`config.mk`:
```
export PLATFORM = ihp-sg13g2
export DESIGN_NAME = cipher_input_loader
export DESIGN_NICKNAME = d
export VERILOG_FILES = /design/src/rtl/cipher_pkg.sv /design/src/rtl/cipher_char_normalize.sv /design/src/rtl/cipher_input_loader.sv
export SDC_FILE = /design/constraint.sdc
export NUM_CORES = 1
export LEC_CHECK = 0
export BUFFER_PORTS_ARGS = -buffer_cell sg13g2_buf_2
export CORE_MARGIN = 20
export CORE_UTILIZATION = 45
export DETAILED_ROUTE_END_ITERATION = 8
export PLACE_DENSITY = 0.71
export SYNTH_ARGS = -nofsm -noshare
export SYNTH_HDL_FRONTEND = slang
export SYNTH_SLANG_ARGS = --single-unit
```
`constraint.sdc`:
```
create_clock -name i_w_clk -period 1.35 [get_ports i_w_clk]
set_input_delay 0.135 -clock i_w_clk [delete_from_list [all_inputs] [get_ports i_w_clk]]
set_output_delay 0.135 -clock i_w_clk [all_outputs]
set_load 0.1 [all_outputs]
```
`src/rtl/cipher_pkg.sv`:
```
// -----------------------------------------------------------------------------
// cipher_pkg
//
// Definitions shared by the cipher pipeline: the input loader, the encrypt
// stage and the future decrypt stage.
//
// Contents:
//   - Loader FSM state encoding (2 bits, plain constants so that older
//     blocks comparing raw state bits keep working).
//   - ASCII bounds for the legal alphabet and the lower-to-upper case offset.
//   - Small classification helpers for a single ASCII byte.
// -----------------------------------------------------------------------------
package cipher_pkg;

    typedef logic [1:0] cipher_state_t;

    // Loader FSM states
    localparam logic [1:0] S_SECRET = 2'd0;  // collecting key characters
    localparam logic [1:0] S_TEXT   = 2'd1;  // collecting message characters
    localparam logic [1:0] S_DONE   = 2'd2;  // both buffers full, waiting for ack
    localparam logic [1:0] S_ERR    = 2'd3;  // illegal character seen, waiting for ack

    // ASCII alphabet bounds
    localparam logic [7:0] ASCII_UPPER_FIRST = 8'h41;  // 'A'
    localparam logic [7:0] ASCII_UPPER_LAST  = 8'h5A;  // 'Z'
    localparam logic [7:0] ASCII_LOWER_FIRST = 8'h61;  // 'a'
    localparam logic [7:0] ASCII_LOWER_LAST  = 8'h7A;  // 'z'
    localparam logic [7:0] ASCII_CASE_FOLD   = 8'h20;  // 'a' - 'A'

    function automatic logic is_upper(input logic [7:0] ch);
        return (ch >= ASCII_UPPER_FIRST) && (ch <= ASCII_UPPER_LAST);
    endfunction

    function automatic logic is_lower(input logic [7:0] ch);
        return (ch >= ASCII_LOWER_FIRST) && (ch <= ASCII_LOWER_LAST);
    endfunction

endpackage

```
`src/rtl/cipher_char_normalize.sv`:
```
// -----------------------------------------------------------------------------
// cipher_char_normalize
//
// Purely combinational character filter. Upper-case letters pass through,
// lower-case letters are folded to upper case, every other byte is flagged
// illegal (the output character is then 0 and must not be used).
//
// Ports:
//   i_w_char     in   8  raw ASCII byte
//   o_w_char     out  8  upper-case letter (valid when o_w_illegal is 0)
//   o_w_illegal  out  1  byte is not a letter
// -----------------------------------------------------------------------------
module cipher_char_normalize
    import cipher_pkg::*;
(
    input  logic [7:0] i_w_char,
    output logic [7:0] o_w_char,
    output logic       o_w_illegal
);

    always_comb begin
        o_w_char    = 8'h00;
        o_w_illegal = 1'b1;
        if (is_upper(i_w_char)) begin
            o_w_char    = i_w_char;
            o_w_illegal = 1'b0;
        end else if (is_lower(i_w_char)) begin
            o_w_char    = i_w_char - ASCII_CASE_FOLD;
            o_w_illegal = 1'b0;
        end
    end

endmodule

```
`src/rtl/cipher_input_loader.sv`:
```
// -----------------------------------------------------------------------------
// cipher_input_loader
//
// Upstream feeder for the encrypt stage. Takes one ASCII character per cycle,
// fills the secret buffer first and the text buffer second, then holds both
// (o_r_done = 1) until the consumer acknowledges. Any non-letter stops the
// load and raises o_r_error until acknowledged.
//
// Handshake: a byte is transferred on a rising edge where i_w_valid and
// o_w_ready are both 1. o_w_ready depends on the FSM state only (never on
// i_w_valid); it is 1 while collecting and 0 in S_DONE / S_ERR, so bytes
// offered then are simply not taken. i_w_ack is only honoured in S_DONE and
// S_ERR.
//
// Ports:
//   i_w_clk     in   1       clock, rising edge
//   i_w_rst     in   1       synchronous active-high reset
//   i_w_valid   in   1       upstream byte valid
//   i_w_data    in   8       upstream ASCII byte
//   o_w_ready   out  1       loader can accept a byte this cycle
//   i_w_ack     in   1       consumer took the buffers / clears an error
//   o_r_secret  out  S*8     secret, first character in the MSB byte
//   o_r_text    out  M*8     text, first character in the MSB byte
//   o_r_done    out  1       both buffers complete and stable
//   o_r_error   out  1       illegal character received
//   o_r_state   out  2       current FSM state (debug visibility)
// -----------------------------------------------------------------------------
module cipher_input_loader
    import cipher_pkg::*;
#(
    parameter int p_message_length = 27,
    parameter int p_secret_length  = 6
) (
    input  logic                          i_w_clk,
    input  logic                          i_w_rst,
    input  logic                          i_w_valid,
    input  logic [7:0]                    i_w_data,
    output logic                          o_w_ready,
    input  logic                          i_w_ack,
    output logic [p_secret_length*8-1:0]  o_r_secret,
    output logic [p_message_length*8-1:0] o_r_text,
    output logic                          o_r_done,
    output logic                          o_r_error,
    output logic [1:0]                    o_r_state
);

    localparam int MAX_LEN = (p_message_length > p_secret_length) ?
                             p_message_length : p_secret_length;
    // Guard the degenerate single-character case so the counter is never 0 bits.
    localparam int CW = (MAX_LEN > 1) ? $clog2(MAX_LEN) : 1;

    localparam logic [CW-1:0] SECRET_LAST = CW'(p_secret_length - 1);
    localparam logic [CW-1:0] TEXT_LAST   = CW'(p_message_length - 1);

    cipher_state_t state_q;
    logic [CW-1:0] counter_q;

    logic [7:0] norm_char;
    logic       norm_illegal;
    logic       xfer;

    cipher_char_normalize u_normalize (
        .i_w_char    (i_w_data),
        .o_w_char    (norm_char),
        .o_w_illegal (norm_illegal)
    );

    assign o_w_ready = (state_q == S_SECRET) || (state_q == S_TEXT);
    assign xfer      = i_w_valid && o_w_ready;
    assign o_r_state = state_q;

    always_ff @(posedge i_w_clk) begin
        if (i_w_rst) begin
            state_q    <= S_SECRET;
            counter_q  <= '0;
            o_r_secret <= '0;
            o_r_text   <= '0;
            o_r_done   <= 1'b0;
            o_r_error  <= 1'b0;
        end else begin
            case (state_q)
                S_SECRET: begin
                    if (xfer) begin
                        if (norm_illegal) begin
                            // Byte dropped, buffers left as they are.
                            state_q   <= S_ERR;
                            o_r_error <= 1'b1;
                        end else begin
                            // Character k lands in byte (L-1-k), i.e. string-literal order.
                            for (int i = 0; i < p_secret_length; i++) begin
                                if (counter_q == CW'(i)) begin
                                    o_r_secret[(p_secret_length-1-i)*8 +: 8] <= norm_char;
                                end
                            end
                            if (counter_q == SECRET_LAST) begin
                                counter_q <= '0;
                                state_q   <= S_TEXT;
                            end else begin
                                counter_q <= counter_q + CW'(1);
                            end
                        end
                    end
                end

                S_TEXT: begin
                    if (xfer) begin
                        if (norm_illegal) begin
                            state_q   <= S_ERR;
                            o_r_error <= 1'b1;
                        end else begin
                            for (int i = 0; i < p_message_length; i++) begin
                                if (counter_q == CW'(i)) begin
                                    o_r_text[(p_message_length-1-i)*8 +: 8] <= norm_char;
                                end
                            end
                            if (counter_q == TEXT_LAST) begin
                                // done rises on the edge that takes the last byte
                                state_q  <= S_DONE;
                                o_r_done <= 1'b1;
                            end else begin
                                counter_q <= counter_q + CW'(1);
                            end
                        end
                    end
                end

                S_DONE, S_ERR: begin
                    // Both exits return to the full reset picture.
                    if (i_w_ack) begin
                        state_q    <= S_SECRET;
                        counter_q  <= '0;
                        o_r_secret <= '0;
                        o_r_text   <= '0;
                        o_r_done   <= 1'b0;
                        o_r_error  <= 1'b0;
                    end
                end

                default: begin
                    state_q <= S_SECRET;
                end
            endcase
        end
    end

endmodule

```
`ihp-sg13g2_excerpts/config.mk`:
```
# Some lines of ihp-sg13g2/config.mk
# A value set with ?= is a default, which the design's own settings replace.
export DONT_USE_CELLS += \
sg13g2_lgcp_1 \
sg13g2_sighold \
sg13g2_slgcp_1 \
sg13g2_dfrbp_2
export IO_PLACER_V ?= Metal2
export IO_PLACER_H ?= Metal3
export MIN_ROUTING_LAYER    ?= Metal2
export MAX_ROUTING_LAYER    ?= Metal5
```
`ihp-sg13g2_excerpts/tech.lef`:
```
# Some lines of ihp-sg13g2/lef/sg13g2_tech.lef
LAYER Metal1
  TYPE ROUTING ;
  DIRECTION HORIZONTAL ;
  PITCH 0.42 ;
  WIDTH 0.16 ;
END Metal1
LAYER Metal2
  TYPE ROUTING ;
  DIRECTION VERTICAL ;
  PITCH 0.48 ;
  WIDTH 0.20 ;
END Metal2
LAYER Metal3
  TYPE ROUTING ;
  DIRECTION HORIZONTAL ;
  PITCH 0.42 ;
  WIDTH 0.20 ;
END Metal3
LAYER Metal4
  TYPE ROUTING ;
  DIRECTION VERTICAL ;
  PITCH 0.48 ;
  WIDTH 0.20 ;
END Metal4
LAYER Metal5
  TYPE ROUTING ;
  DIRECTION HORIZONTAL ;
  PITCH 0.42 ;
  WIDTH 0.20 ;
END Metal5
# Some lines of ihp-sg13g2/lef/sg13g2_stdcell.lef
SITE CoreSite
  CLASS CORE ;
  SIZE 0.48 BY 3.78 ;
END CoreSite
```
`ihp-sg13g2_excerpts/setRC.tcl`:
```
# Some lines of ihp-sg13g2/setRC.tcl
# Resistance in kohm and capacitance in pF, per um of wire. Final timing uses extracted values instead.
set_layer_rc -layer Metal2 -resistance 2.53519E-03 -capacitance 1.69121E-04
set_layer_rc -layer Metal3 -resistance 1.54329E-03 -capacitance 1.82832E-04
set_layer_rc -layer Metal4 -resistance 6.31424E-04 -capacitance 1.66454E-04
set_layer_rc -layer Metal5 -resistance 6.84051E-04 -capacitance 8.57431E-05
set_wire_rc -signal -resistance 2.07259E-03 -capacitance 1.73072E-04
set_wire_rc -clock -resistance 2.48603E-03 -capacitance 1.44812E-04
```
`ihp-sg13g2_excerpts/cells.lib`:
```
/* An excerpt, not the whole library; the values are those that the flow read. It holds, for a
   selection of cell families, the type with the most total area after synthesis (run 1). It also
   covers part of the worst setup path after layout (run 1). Delay tables are given for some arcs of
   that path, cut to the rows and columns near its slews and loads. Where several tables fit an
   arc's edges, the slowest sets its delay; tables that set no delay on this path are left out.
   Everything else is left out. */
/* ihp-sg13g2/lib/sg13g2_stdcell_typ_1p20V_25C.lib */
library (sg13g2_stdcell_typ_1p20V_25C) {
  delay_model : table_lookup;
  capacitive_load_unit (1,pf);
  leakage_power_unit : "1pW";
  time_unit : "1ns";
  voltage_unit : "1V";
  input_threshold_pct_fall : 50;
  input_threshold_pct_rise : 50;
  nom_temperature : 25;
  nom_voltage : 1.2;
  output_threshold_pct_fall : 50;
  output_threshold_pct_rise : 50;
  slew_lower_threshold_pct_fall : 20;
  slew_lower_threshold_pct_rise : 20;
  slew_upper_threshold_pct_fall : 80;
  slew_upper_threshold_pct_rise : 80;
  operating_conditions (sg13g2_stdcell_typ_1p20V_25C) {
    process : 1;
    temperature : 25;
    voltage : 1.2;
  }
  lu_table_template (TIMING_DELAY_7x7ds1) {
    variable_1 : input_net_transition;
    variable_2 : total_output_net_capacitance;
  }
  cell (sg13g2_buf_1) {
    area : 7.2576;
    cell_leakage_power : 110.317;
    pin (X) {
      direction : "output";
      function : "A";
    }
    pin (A) {
      direction : "input";
      capacitance : 0.00226339;
    }
  }
  cell (sg13g2_buf_4) {
    area : 14.5152;
    pin (X) {
      direction : "output";
      function : "A";
      timing () {
        related_pin : "A";
        timing_sense : positive_unate;
        timing_type : combinational;
        cell_fall (TIMING_DELAY_7x7ds1) {
          index_1 ("0.0186, 0.0966, 0.174");
          index_2 ("0.001, 0.0936");
          values ( \
            "0.0624446, 0.126646", \
            "0.0998451, 0.165055", \
            "0.124525, 0.191821" \
          );
        }
      }
    }
    pin (A) {
      direction : "input";
      capacitance : 0.00370215;
    }
  }
  cell (sg13g2_dfrbpq_1) {
    area : 48.9888;
    cell_leakage_power : 510.516;
    pin (Q) {
      direction : "output";
      function : "IQ";
      timing () {
        related_pin : "CLK";
        timing_sense : non_unate;
        timing_type : rising_edge;
        cell_rise (TIMING_DELAY_7x7ds1) {
          index_1 ("0.0186, 0.0966, 0.174");
          index_2 ("0.0234, 0.039, 0.0648");
          values ( \
            "0.221556, 0.264872, 0.336742", \
            "0.259702, 0.303134, 0.374646", \
            "0.28525, 0.328671, 0.400172" \
          );
        }
      }
    }
    pin (CLK) {
      direction : "input";
      capacitance : 0.00276968;
    }
    pin (D) {
      direction : "input";
      capacitance : 0.00141962;
    }
    pin (RESET_B) {
      direction : "input";
      capacitance : 0.00508666;
    }
    ff (IQ,IQN) {
      clear : "RESET_B'";
      clocked_on : "CLK";
      next_state : "D";
    }
  }
  cell (sg13g2_inv_2) {
    area : 7.2576;
    pin (Y) {
      direction : "output";
      function : "!(A)";
      timing () {
        related_pin : "A";
        timing_sense : negative_unate;
        timing_type : combinational;
        cell_fall (TIMING_DELAY_7x7ds1) {
          index_1 ("0.0186, 0.0966, 0.174");
          index_2 ("0.001, 0.0468");
          values ( \
            "0.0173028, 0.0716669", \
            "0.0342181, 0.117249", \
            "0.0429622, 0.15119" \
          );
        }
      }
    }
    pin (A) {
      direction : "input";
      capacitance : 0.00567488;
    }
  }
  cell (sg13g2_mux2_1) {
    area : 18.144;
    cell_leakage_power : 246.339;
    pin (X) {
      direction : "output";
      function : "(!S*A0)+(S*A1)";
      timing () {
        related_pin : "S";
        timing_sense : positive_unate;
        timing_type : combinational;
        when : "(!A0 * A1)";
        cell_fall (TIMING_DELAY_7x7ds1) {
          index_1 ("0.0186, 0.0966");
          index_2 ("0.001, 0.0234, 0.039");
          values ( \
            "0.108231, 0.174103, 0.210186", \
            "0.13872, 0.20482, 0.241274" \
          );
        }
      }
    }
    pin (A0) {
      direction : "input";
      capacitance : 0.00278055;
    }
    pin (A1) {
      direction : "input";
      capacitance : 0.00288461;
    }
    pin (S) {
      direction : "input";
      capacitance : 0.00505031;
    }
  }
  cell (sg13g2_nand4_1) {
    area : 10.8864;
    pin (Y) {
      direction : "output";
      function : "!(A*B*C*D)";
      timing () {
        related_pin : "D";
        timing_sense : negative_unate;
        timing_type : combinational;
        cell_fall (TIMING_DELAY_7x7ds1) {
          index_1 ("0.0966, 0.174, 0.3294, 0.6408");
          index_2 ("0.001, 0.0234");
          values ( \
            "0.108794, 0.289985", \
            "0.1265, 0.313436", \
            "0.15249, 0.354015", \
            "0.187634, 0.422377" \
          );
        }
      }
    }
    pin (A) {
      direction : "input";
      capacitance : 0.00287103;
    }
    pin (B) {
      direction : "input";
      capacitance : 0.00301034;
    }
    pin (C) {
      direction : "input";
      capacitance : 0.00302907;
    }
    pin (D) {
      direction : "input";
      capacitance : 0.00299934;
    }
  }
  cell (sg13g2_nor2b_1) {
    area : 9.072;
    cell_leakage_power : 130.258;
    pin (Y) {
      direction : "output";
      function : "!(A+!B_N)";
    }
    pin (A) {
      direction : "input";
      capacitance : 0.00292348;
    }
    pin (B_N) {
      direction : "input";
      capacitance : 0.00226593;
    }
  }
  cell (sg13g2_nor4_1) {
    area : 10.8864;
    pin (Y) {
      direction : "output";
      function : "!(A+B+C+D)";
      timing () {
        related_pin : "B";
        timing_sense : negative_unate;
        timing_type : combinational;
        cell_rise (TIMING_DELAY_7x7ds1) {
          index_1 ("0.0966, 0.174");
          index_2 ("0.001, 0.0234");
          values ( \
            "0.136035, 0.404107", \
            "0.152795, 0.425111" \
          );
        }
      }
    }
    pin (A) {
      direction : "input";
      capacitance : 0.00298675;
    }
    pin (B) {
      direction : "input";
      capacitance : 0.003003;
    }
    pin (C) {
      direction : "input";
      capacitance : 0.00297233;
    }
    pin (D) {
      direction : "input";
      capacitance : 0.00283259;
    }
  }
}
```
The excerpt's cells in the synthesized netlist (run 1)
{"cell": "dfrbpq_1", "n": 207, "total_area_um2": 10140.7}
{"cell": "mux2_1", "n": 110, "total_area_um2": 1995.8}
{"cell": "buf_1", "n": 126, "total_area_um2": 914.5}
{"cell": "nor2b_1", "n": 87, "total_area_um2": 789.3}
{"cell": "buf_4", "n": 16, "total_area_um2": 232.2}
{"cell": "nand4_1", "n": 17, "total_area_um2": 185.1}
{"cell": "nor4_1", "n": 4, "total_area_um2": 43.5}
{"cell": "types not in the excerpt (26)", "n": 463, "total_area_um2": 4243.4}
{"cell": "total", "n": 1030, "total_area_um2": 18544.5}

Slew, load and delay along the final worst setup path (run 1)
Loads are pin plus wire capacitance. Wire resistance can move a delay away from a plain table lookup.
{"block": "layout_path_start", "kind": "reg2reg", "launch_clock_arrival_ns": 0.2972}
{"cell": "dfrbpq_1", "pins": "CLK->Q", "edge_in_out": "rise->rise", "wire_delay_in_ns": 0.0000, "input_slew_ns": 0.0297, "fanout": 8, "load_cap_pF": 0.0364, "arc_delay_ns": 0.2627}
{"cell": "inv_2", "pins": "A->Y", "edge_in_out": "rise->fall", "wire_delay_in_ns": 0.0004, "input_slew_ns": 0.1527, "fanout": 8, "load_cap_pF": 0.0439, "arc_delay_ns": 0.1350}
{"cell": "nor4_1", "pins": "B->Y", "edge_in_out": "fall->rise", "wire_delay_in_ns": 0.0006, "input_slew_ns": 0.1112, "fanout": 2, "load_cap_pF": 0.0094, "arc_delay_ns": 0.2405}
{"cell": "nand4_1", "pins": "D->Y", "edge_in_out": "rise->fall", "wire_delay_in_ns": 0.0001, "input_slew_ns": 0.2174, "fanout": 1, "load_cap_pF": 0.0066, "arc_delay_ns": 0.1813}
{"cell": "buf_4", "pins": "A->X", "edge_in_out": "fall->fall", "wire_delay_in_ns": 0.0001, "input_slew_ns": 0.1157, "fanout": 6, "load_cap_pF": 0.0404, "arc_delay_ns": 0.1335}
{"cell": "mux2_1", "pins": "S->X", "edge_in_out": "fall->fall", "wire_delay_in_ns": 0.0008, "input_slew_ns": 0.0467, "fanout": 1, "load_cap_pF": 0.0057, "arc_delay_ns": 0.1331}
{"cell": "nor2_1", "pins": "B->Y", "edge_in_out": "fall->rise", "wire_delay_in_ns": 0.0001, "input_slew_ns": 0.0431, "fanout": 1, "load_cap_pF": 0.0040, "arc_delay_ns": 0.0609}
{"block": "layout_path_end", "t_arrival_ns": 1.4464, "required_time_ns": 1.5216, "setup_slack_ns": 0.0752}

==> results of run 1 <==
==> sequential cells by signal, indices dropped and copies added, names as in the netlist <==
name and count:
o_r_done 1, o_r_text 162, o_r_state 2, o_r_error 1, o_r_secret 36, counter_q 5
==> Yosys cell counts, types with 7 or more instances <==
| cell | n | area share |
|---|---|---|
| o21ai_1 | 8 | 0.0039 |
| nor2b_1 | 87 | 0.043 |
| a21oi_1 | 82 | 0.040 |
| a21oi_2 | 13 | 0.010 |
| inv_1 | 25 | 0.0073 |
| buf_2 | 28 | 0.014 |
| buf_8 | 7 | 0.0089 |
| and4_1 | 10 | 0.0078 |
| and3_1 | 11 | 0.0075 |
| buf_4 | 16 | 0.013 |
| nand4_1 | 17 | 0.010 |
| dfrbpq_1 | 207 | 0.55 |
| nand3_1 | 69 | 0.034 |
| nand2_1 | 87 | 0.034 |
| nor3_1 | 9 | 0.0044 |
| a22oi_1 | 14 | 0.0082 |
| buf_1 | 126 | 0.049 |
| nand2b_1 | 9 | 0.0044 |
| mux2_1 | 110 | 0.11 |
| nor2_1 | 56 | 0.022 |
==> report_power, final <==
| part | internal, mW | switching (mW) |
|---|---|---|
| clock network | 3.27 | 1.80 |
| registers | 8.37 | 0.0228 |
| logic | 0.270 | 0.916 |
| total | 11.9 | 2.73 |
==> layout make-up <==
type	instances	area (um2)
fill	2091	15600
sequential	207	10100
multi-input combinational	619	6730
timing repair buffer	387	3840
tie	273	1980
clock buffer	33	1390
inverter	25	138
clock inverter	1	5.44
==> through the flow <==
step,setup TNS (ns),util,hold WS (ns),instance area (um2),std cells
3_5_place_dp,-0.519,0.572,0.284,22800,1509
2_1_floorplan,0,-,0.257,20500,1301
4_1_cts,0,0.607,0.0362,24200,1543
6_report,0,0.608,0.0584,24200,1545
5_1_grt,-0.00906,0.608,0.0401,24200,1545
3_3_place_gp,-1.18,0.572,0.280,22800,1508
==> timing repair <==
action / 4_1_cts / 5_1_grt
setup buffers: 0 / 2
resized for setup: 0 / 8
setup endpoints to repair: 0 / 70
==> routing by layer <==
layer / GRT usage / vias to the layer above
Metal1: - / 4288
Metal2: 0.238 / 3699
Metal3: 0.154 / 123
Metal4: 0 / 0
Metal5: 0 / -
==> worst max-delay path by stage <==
stage,start,end,slack [ns],cells after the start
after detailed placement,i_w_data[0],o_r_text[80],-0.03,9
after floorplan,o_r_state[1],counter_q[4],0.01,7
after global routing,counter_q[0],o_r_text[86],-0.007,8
final,counter_q[0],o_r_text[169],0.08,6
after global placement,i_w_data[0],o_r_text[138],-0.05,9
after CTS,counter_q[4],o_r_text[208],0.001,6
==> logic make-up after synthesis <==
family | synth area share
AOI/OAI and AO/OA | 0.0645
buffers and inverters | 0.0918
DFF | 0.547
muxes | 0.108
other | 0.000783
and+or+nand+nor | 0.188
==> layout by cell type, fill, tap and decap left out <==
master      n
tielo      66
nand2b_2    3
or4_1       2
a21oi_1    82
a22oi_1    14
nand2b_1    7
and3_1     11
dfrbpq_1  205
a21o_1      2
nor3_2      4
buf_8      36
buf_2     246
and4_1     10
buf_1      99
nor2_1     54
a21oi_2    13
dfrbpq_2    2
nor4_1      2
nand3b_1    3
nand2_1    87
nor2_2      8
tiehi     207
inv_2       1
nand3_1    69
o21ai_1     8
buf_4      11
a221oi_1    1
nand4_1    17
and2_1      6
nor3_1      9
mux2_1    110
inv_1      25
or2_1       6
nor4_2      4
buf_16     28
nor2b_1    87
==> impl_metrics.tcl, run 1 <==
set metrics [dict create \
    die_area_um2 59100 \
    min_from "i_w_rst" \
    drv_fanout 0 \
    cts_tree "built" \
    numCtsBuffers 31 \
    seq_area_frac_synth 0.547 \
    clock_latency_ns 0.30 \
    num-nets-final 1556 \
    coreArea_um2 39800 \
    fin_crit_ns 1.27 \
    htreeDepth 2 \
    cts_max_path_buffers 3 \
    hold_path.class "input port to flop" \
    grt_pass1_wl_mm 65.3 \
    r2r-start "counter_q[0]" \
    grt_antenna_before_repair 0 \
    grt_pass1_vias 8707 \
    detailroute.wirelength.metal4_um 601 \
    clk_pin_slew_ns 0.03 \
    grt_max_degree 9 \
    p_per_area_nw_per_um2 604 \
    vdd_drop_max_mv 12.4 \
    drv_slew 0 \
    hold_path_end "o_r_text[46]" \
    clock_skew_ns 0.00531 \
    path_delay_family "simple AND/OR/NAND/NOR gates" \
    setup_ws_ns 0.0752 \
    crit_fanout 8 \
    ff2ff_setup_slack_ns 0.08 \
    metal3WireLength_mm 19.4 \
    p_leak_nw 1120 \
    status "complete, no violations" \
    whs_path_depth 2 \
    crit_required_ns 1.52 \
    die_h_um 243 \
    die_w_um 243 \
    tap_cells 0 \
    synth_cell_types 33 \
    endpoint_kind "flop" \
    netlist_area_um2 18500 \
    rr_worst_depth 6 \
    total_power_mw 14.6 \
    drtIter0Drc 448 \
    grt_usage 0.0959 \
    cts-root-buf "buf_8" \
    holdBufCountCts 0 \
    metal2_length_mm 24.0 \
    dr.pass1.iters 4 \
    syn_inst 1030 \
    ys_seq_elements 207 \
    slowest_delay_ns 0.26 \
    start_util 0.466 \
    cap_viol_max_count 0 \
    cts.sinks 207 \
    crit_path_cell_trace "inv_2 -> nor4_1 -> nand4_1 -> buf_4 -> mux2_1 -> nor2_1" \
    final_hold_viol_count 0 \
    cp.arrival_ns 1.45 \
    routed.top_layer "Metal4" \
    finalSetupViolations 0 \
    path_buf_inv 2 \
    syn_to_final_growth_pct 30.6 \
    grt_overflow 0 \
    clock.fmax_mhz 784 \
    diodes 0 \
    r2r-end "o_r_text[169]" \
    synth_ff_type "dfrbpq_1" \
    drt-wirelength-per-cell_um 28.5 \
    vias 8110 \
    syn_area_per_cell_um2 18.0 \
    detail-route-antenna-nets 0 \
    drive_above_1_share 0.230 \
    io_buffers 213 \
    dp.final_hpwl_mm 35.1 \
    yosysWarnings 1 \
    totalWireLength_mm 44.0 \
    drcViolationCount 0 \
    gp_congestion 0.542 \
    post-place-ws_ns -0.0289 \
    tightest_slew_ns 0.322 \
    period_share 0.944 \
    critPathSlowestCell "dfrbpq_1" \
    critPathKind "flop to flop" \
    crit_path_start_kind "flop" \
    num_rows 52 \
    slew_headroom 0.871 \
    viasPerCell 5.25 \
    io_pins 281 \
]
Note: power is estimated with default switching activity, not from simulation.
==> inputs of run 2 (changes only) <==
--- a/config.mk
+++ b/config.mk
@@ -7,9 +7,9 @@
 export LEC_CHECK = 0
 export BUFFER_PORTS_ARGS = -buffer_cell sg13g2_buf_2
 export CORE_MARGIN = 20
-export CORE_UTILIZATION = 45
+export CORE_UTILIZATION = 53
 export DETAILED_ROUTE_END_ITERATION = 8
-export PLACE_DENSITY = 0.71
+export PLACE_DENSITY = 0.82
 export SYNTH_ARGS = -nofsm -noshare
 export SYNTH_HDL_FRONTEND = slang
 export SYNTH_SLANG_ARGS = --single-unit
==> run 2 against run 1 <==
  * Cell count fell by 0.26%
  * Clock skew rose by 0.0090 ns
  * Non-clock buffer count fell by 4
  * Sequential share of layout area rose by 0.17 points
  * Combinational power barely moved
  * Global-route usage rose by 1.4 points
  * Utilization rose by 10 points
  * Setup slack got worse by 0.035 ns
  * Sequential cell count did not move
==> impl_metrics.tcl, run 2 (synthesis results as in run 1) <==
set metrics [dict create \
    crit_fanout 6 \
    crit_path_start "counter_q[2]" \
    fin_crit_ns 1.31 \
    regMostFlops "o_r_text" \
    slowest_delay_ns 0.27 \
    start_util 0.547 \
    multi_input_area_um2 6750 \
    io_buffers 213 \
    dr.pass1.iters 5 \
    hold_path.class "input port to flop" \
    clock.fmax_mhz 763 \
    drt-wirelength-per-cell_um 28.4 \
    die_h_um 227 \
    r2r-start "counter_q[2]" \
    grt_pass1_vias 8600 \
    io_pins 281 \
    crit_end "o_r_text[113]" \
    tap_cells 0 \
    htreeDepth 2 \
    cts_max_path_buffers 3 \
    totalWireLength_mm 43.8 \
    r2r-end "o_r_text[113]" \
    worst-path-stages 6 \
    rr_worst_depth 6 \
    grt_max_degree 9 \
    clock_skew_ns 0.0143 \
    cap_viol_max_count 0 \
    fin_tns_setup_ns 0 \
    largest_reg_flops 162 \
    crit_required_ns 1.53 \
    p_per_area_nw_per_um2 604 \
    crit_path_start_kind "flop" \
    grt_antenna_before_repair 0 \
    metal3WireLength_mm 18.9 \
    final_cells 1541 \
    p_leak_nw 774 \
    tightest_slew_ns 0.349 \
    coreArea_um2 33900 \
    reg_top3 "o_r_text (162), o_r_secret (36), counter_q (5)" \
    drv_slew 0 \
    whs_ns 0.0746 \
    detail-route-antenna-nets 0 \
    critPathSlowestCell "dfrbpq_1" \
    endpoint_kind "flop" \
    clk_pin_slew_ns 0.03 \
    fin_util 0.712 \
    detailroute.wirelength.metal4_mm 1.28 \
    ff2ff_setup_slack_ns 0.04 \
    whs_path_depth 3 \
    metal2_length_mm 23.6 \
    gp_congestion 0.560 \
    drtIter0Drc 464 \
    cp.arrival_ns 1.49 \
    diodes 0 \
    path_delay_family "simple AND/OR/NAND/NOR gates" \
    die_area_um2 51600 \
    num-fill-cells 1532 \
    grt_pass1_wl_mm 65.0 \
    vias 8229 \
    critPathKind "flop to flop" \
    syn_to_final_growth_pct 30.2 \
    num-nets-final 1552 \
    final-seq-area_um2 10100 \
    post-place-cells 1497 \
    dp.final_hpwl_mm 34.5 \
    clock_latency_ns 0.30 \
    slew_headroom 0.861 \
    viasPerCell 5.34 \
    vdd_drop_max_mv 8.85 \
    period_share 0.970 \
    cts_tree "built" \
    final_common_cell "buf_2" \
    numCtsBuffers 31 \
    num_rows 48 \
    grt_overflow 0 \
    drv_fanout 0 \
    cp_common_cell "nor2b_1" \
    crit_path_cell_trace "nor2b_1 -> and2_1 -> nor2b_1 -> buf_2 -> a21oi_2 -> mux2_1" \
    grt_usage 0.110 \
    cts.sinks 207 \
    final_cell_mix "255 x buf_2, 207 x tiehi, 203 x dfrbpq_1" \
    total_power_mw 14.6 \
    drive_above_1_share 0.239 \
    cts-root-buf "buf_8" \
    die_w_um 227 \
    path_buf_inv 1 \
    holdBufCountCts 0 \
    final_hold_viol_count 0 \
    drcViolationCount 0 \
    status "complete, no violations" \
    finalSetupViolations 0 \
]
[run 2: worst min-delay path, delay by kind of cell]
family,cells,cell delay (ns)
buffers and inverters,1,0.08
and+or+nand+nor,1,0.04
AOI/OAI and AO/OA,1,0.09
[run 2: routing by layer]
layer | part of all wire | vias up | global-route usage
Metal1 | - | 4285 | -
Metal2 | 0.54 | 3737 | 0.283
Metal5 | 0.000023 | - | 0
Metal4 | 0.029 | 2 | 0.00163
Metal3 | 0.43 | 205 | 0.168
[run 2: stage by stage]
step	setup WS (ns)	area (um2)
6_report	0.0399	24100
2_1_floorplan	0.00960	20500
4_1_cts	0.0102	24000
3_5_place_dp	-0.112	22500
3_3_place_gp	-0.0805	22500
5_1_grt	-0.0372	24100
[run 2: layout make-up]
cell class / instances / share of cell area
clock buffers: 33 / 0.0575
clock inverters: 1 / 0.000226
inverters: 25 / 0.00564
multi-input cells: 619 / 0.280
tie cells: 273 / 0.0821
flip-flops and latches: 207 / 0.420
repair buffers: 383 / 0.154
[run 2: worst min path at each step]
stage	endpoint	slack (ns)	start
after floorplan	o_r_state[1]	0.26	i_w_valid
after global placement	o_r_text[94]	0.28	o_r_text[94]
after detailed placement	o_r_text[86]	0.28	o_r_text[86]
after CTS	o_r_state[1]	0.05	i_w_valid
after global routing	o_r_state[1]	0.07	i_w_valid
final	o_r_state[1]	0.07	i_w_valid
[run 2: power by group]
part,internal [mW],total (mW),switching (mW)
clock,3.27,5.01,1.74
sequential,8.37,8.39,0.0217
combinational,0.251,1.17,0.919
[run 2: timing repair]
action	in CTS	in global routing
pin swaps	3	6
setup endpoints to repair	23	135
resized for setup	1	21
setup buffers	4	6
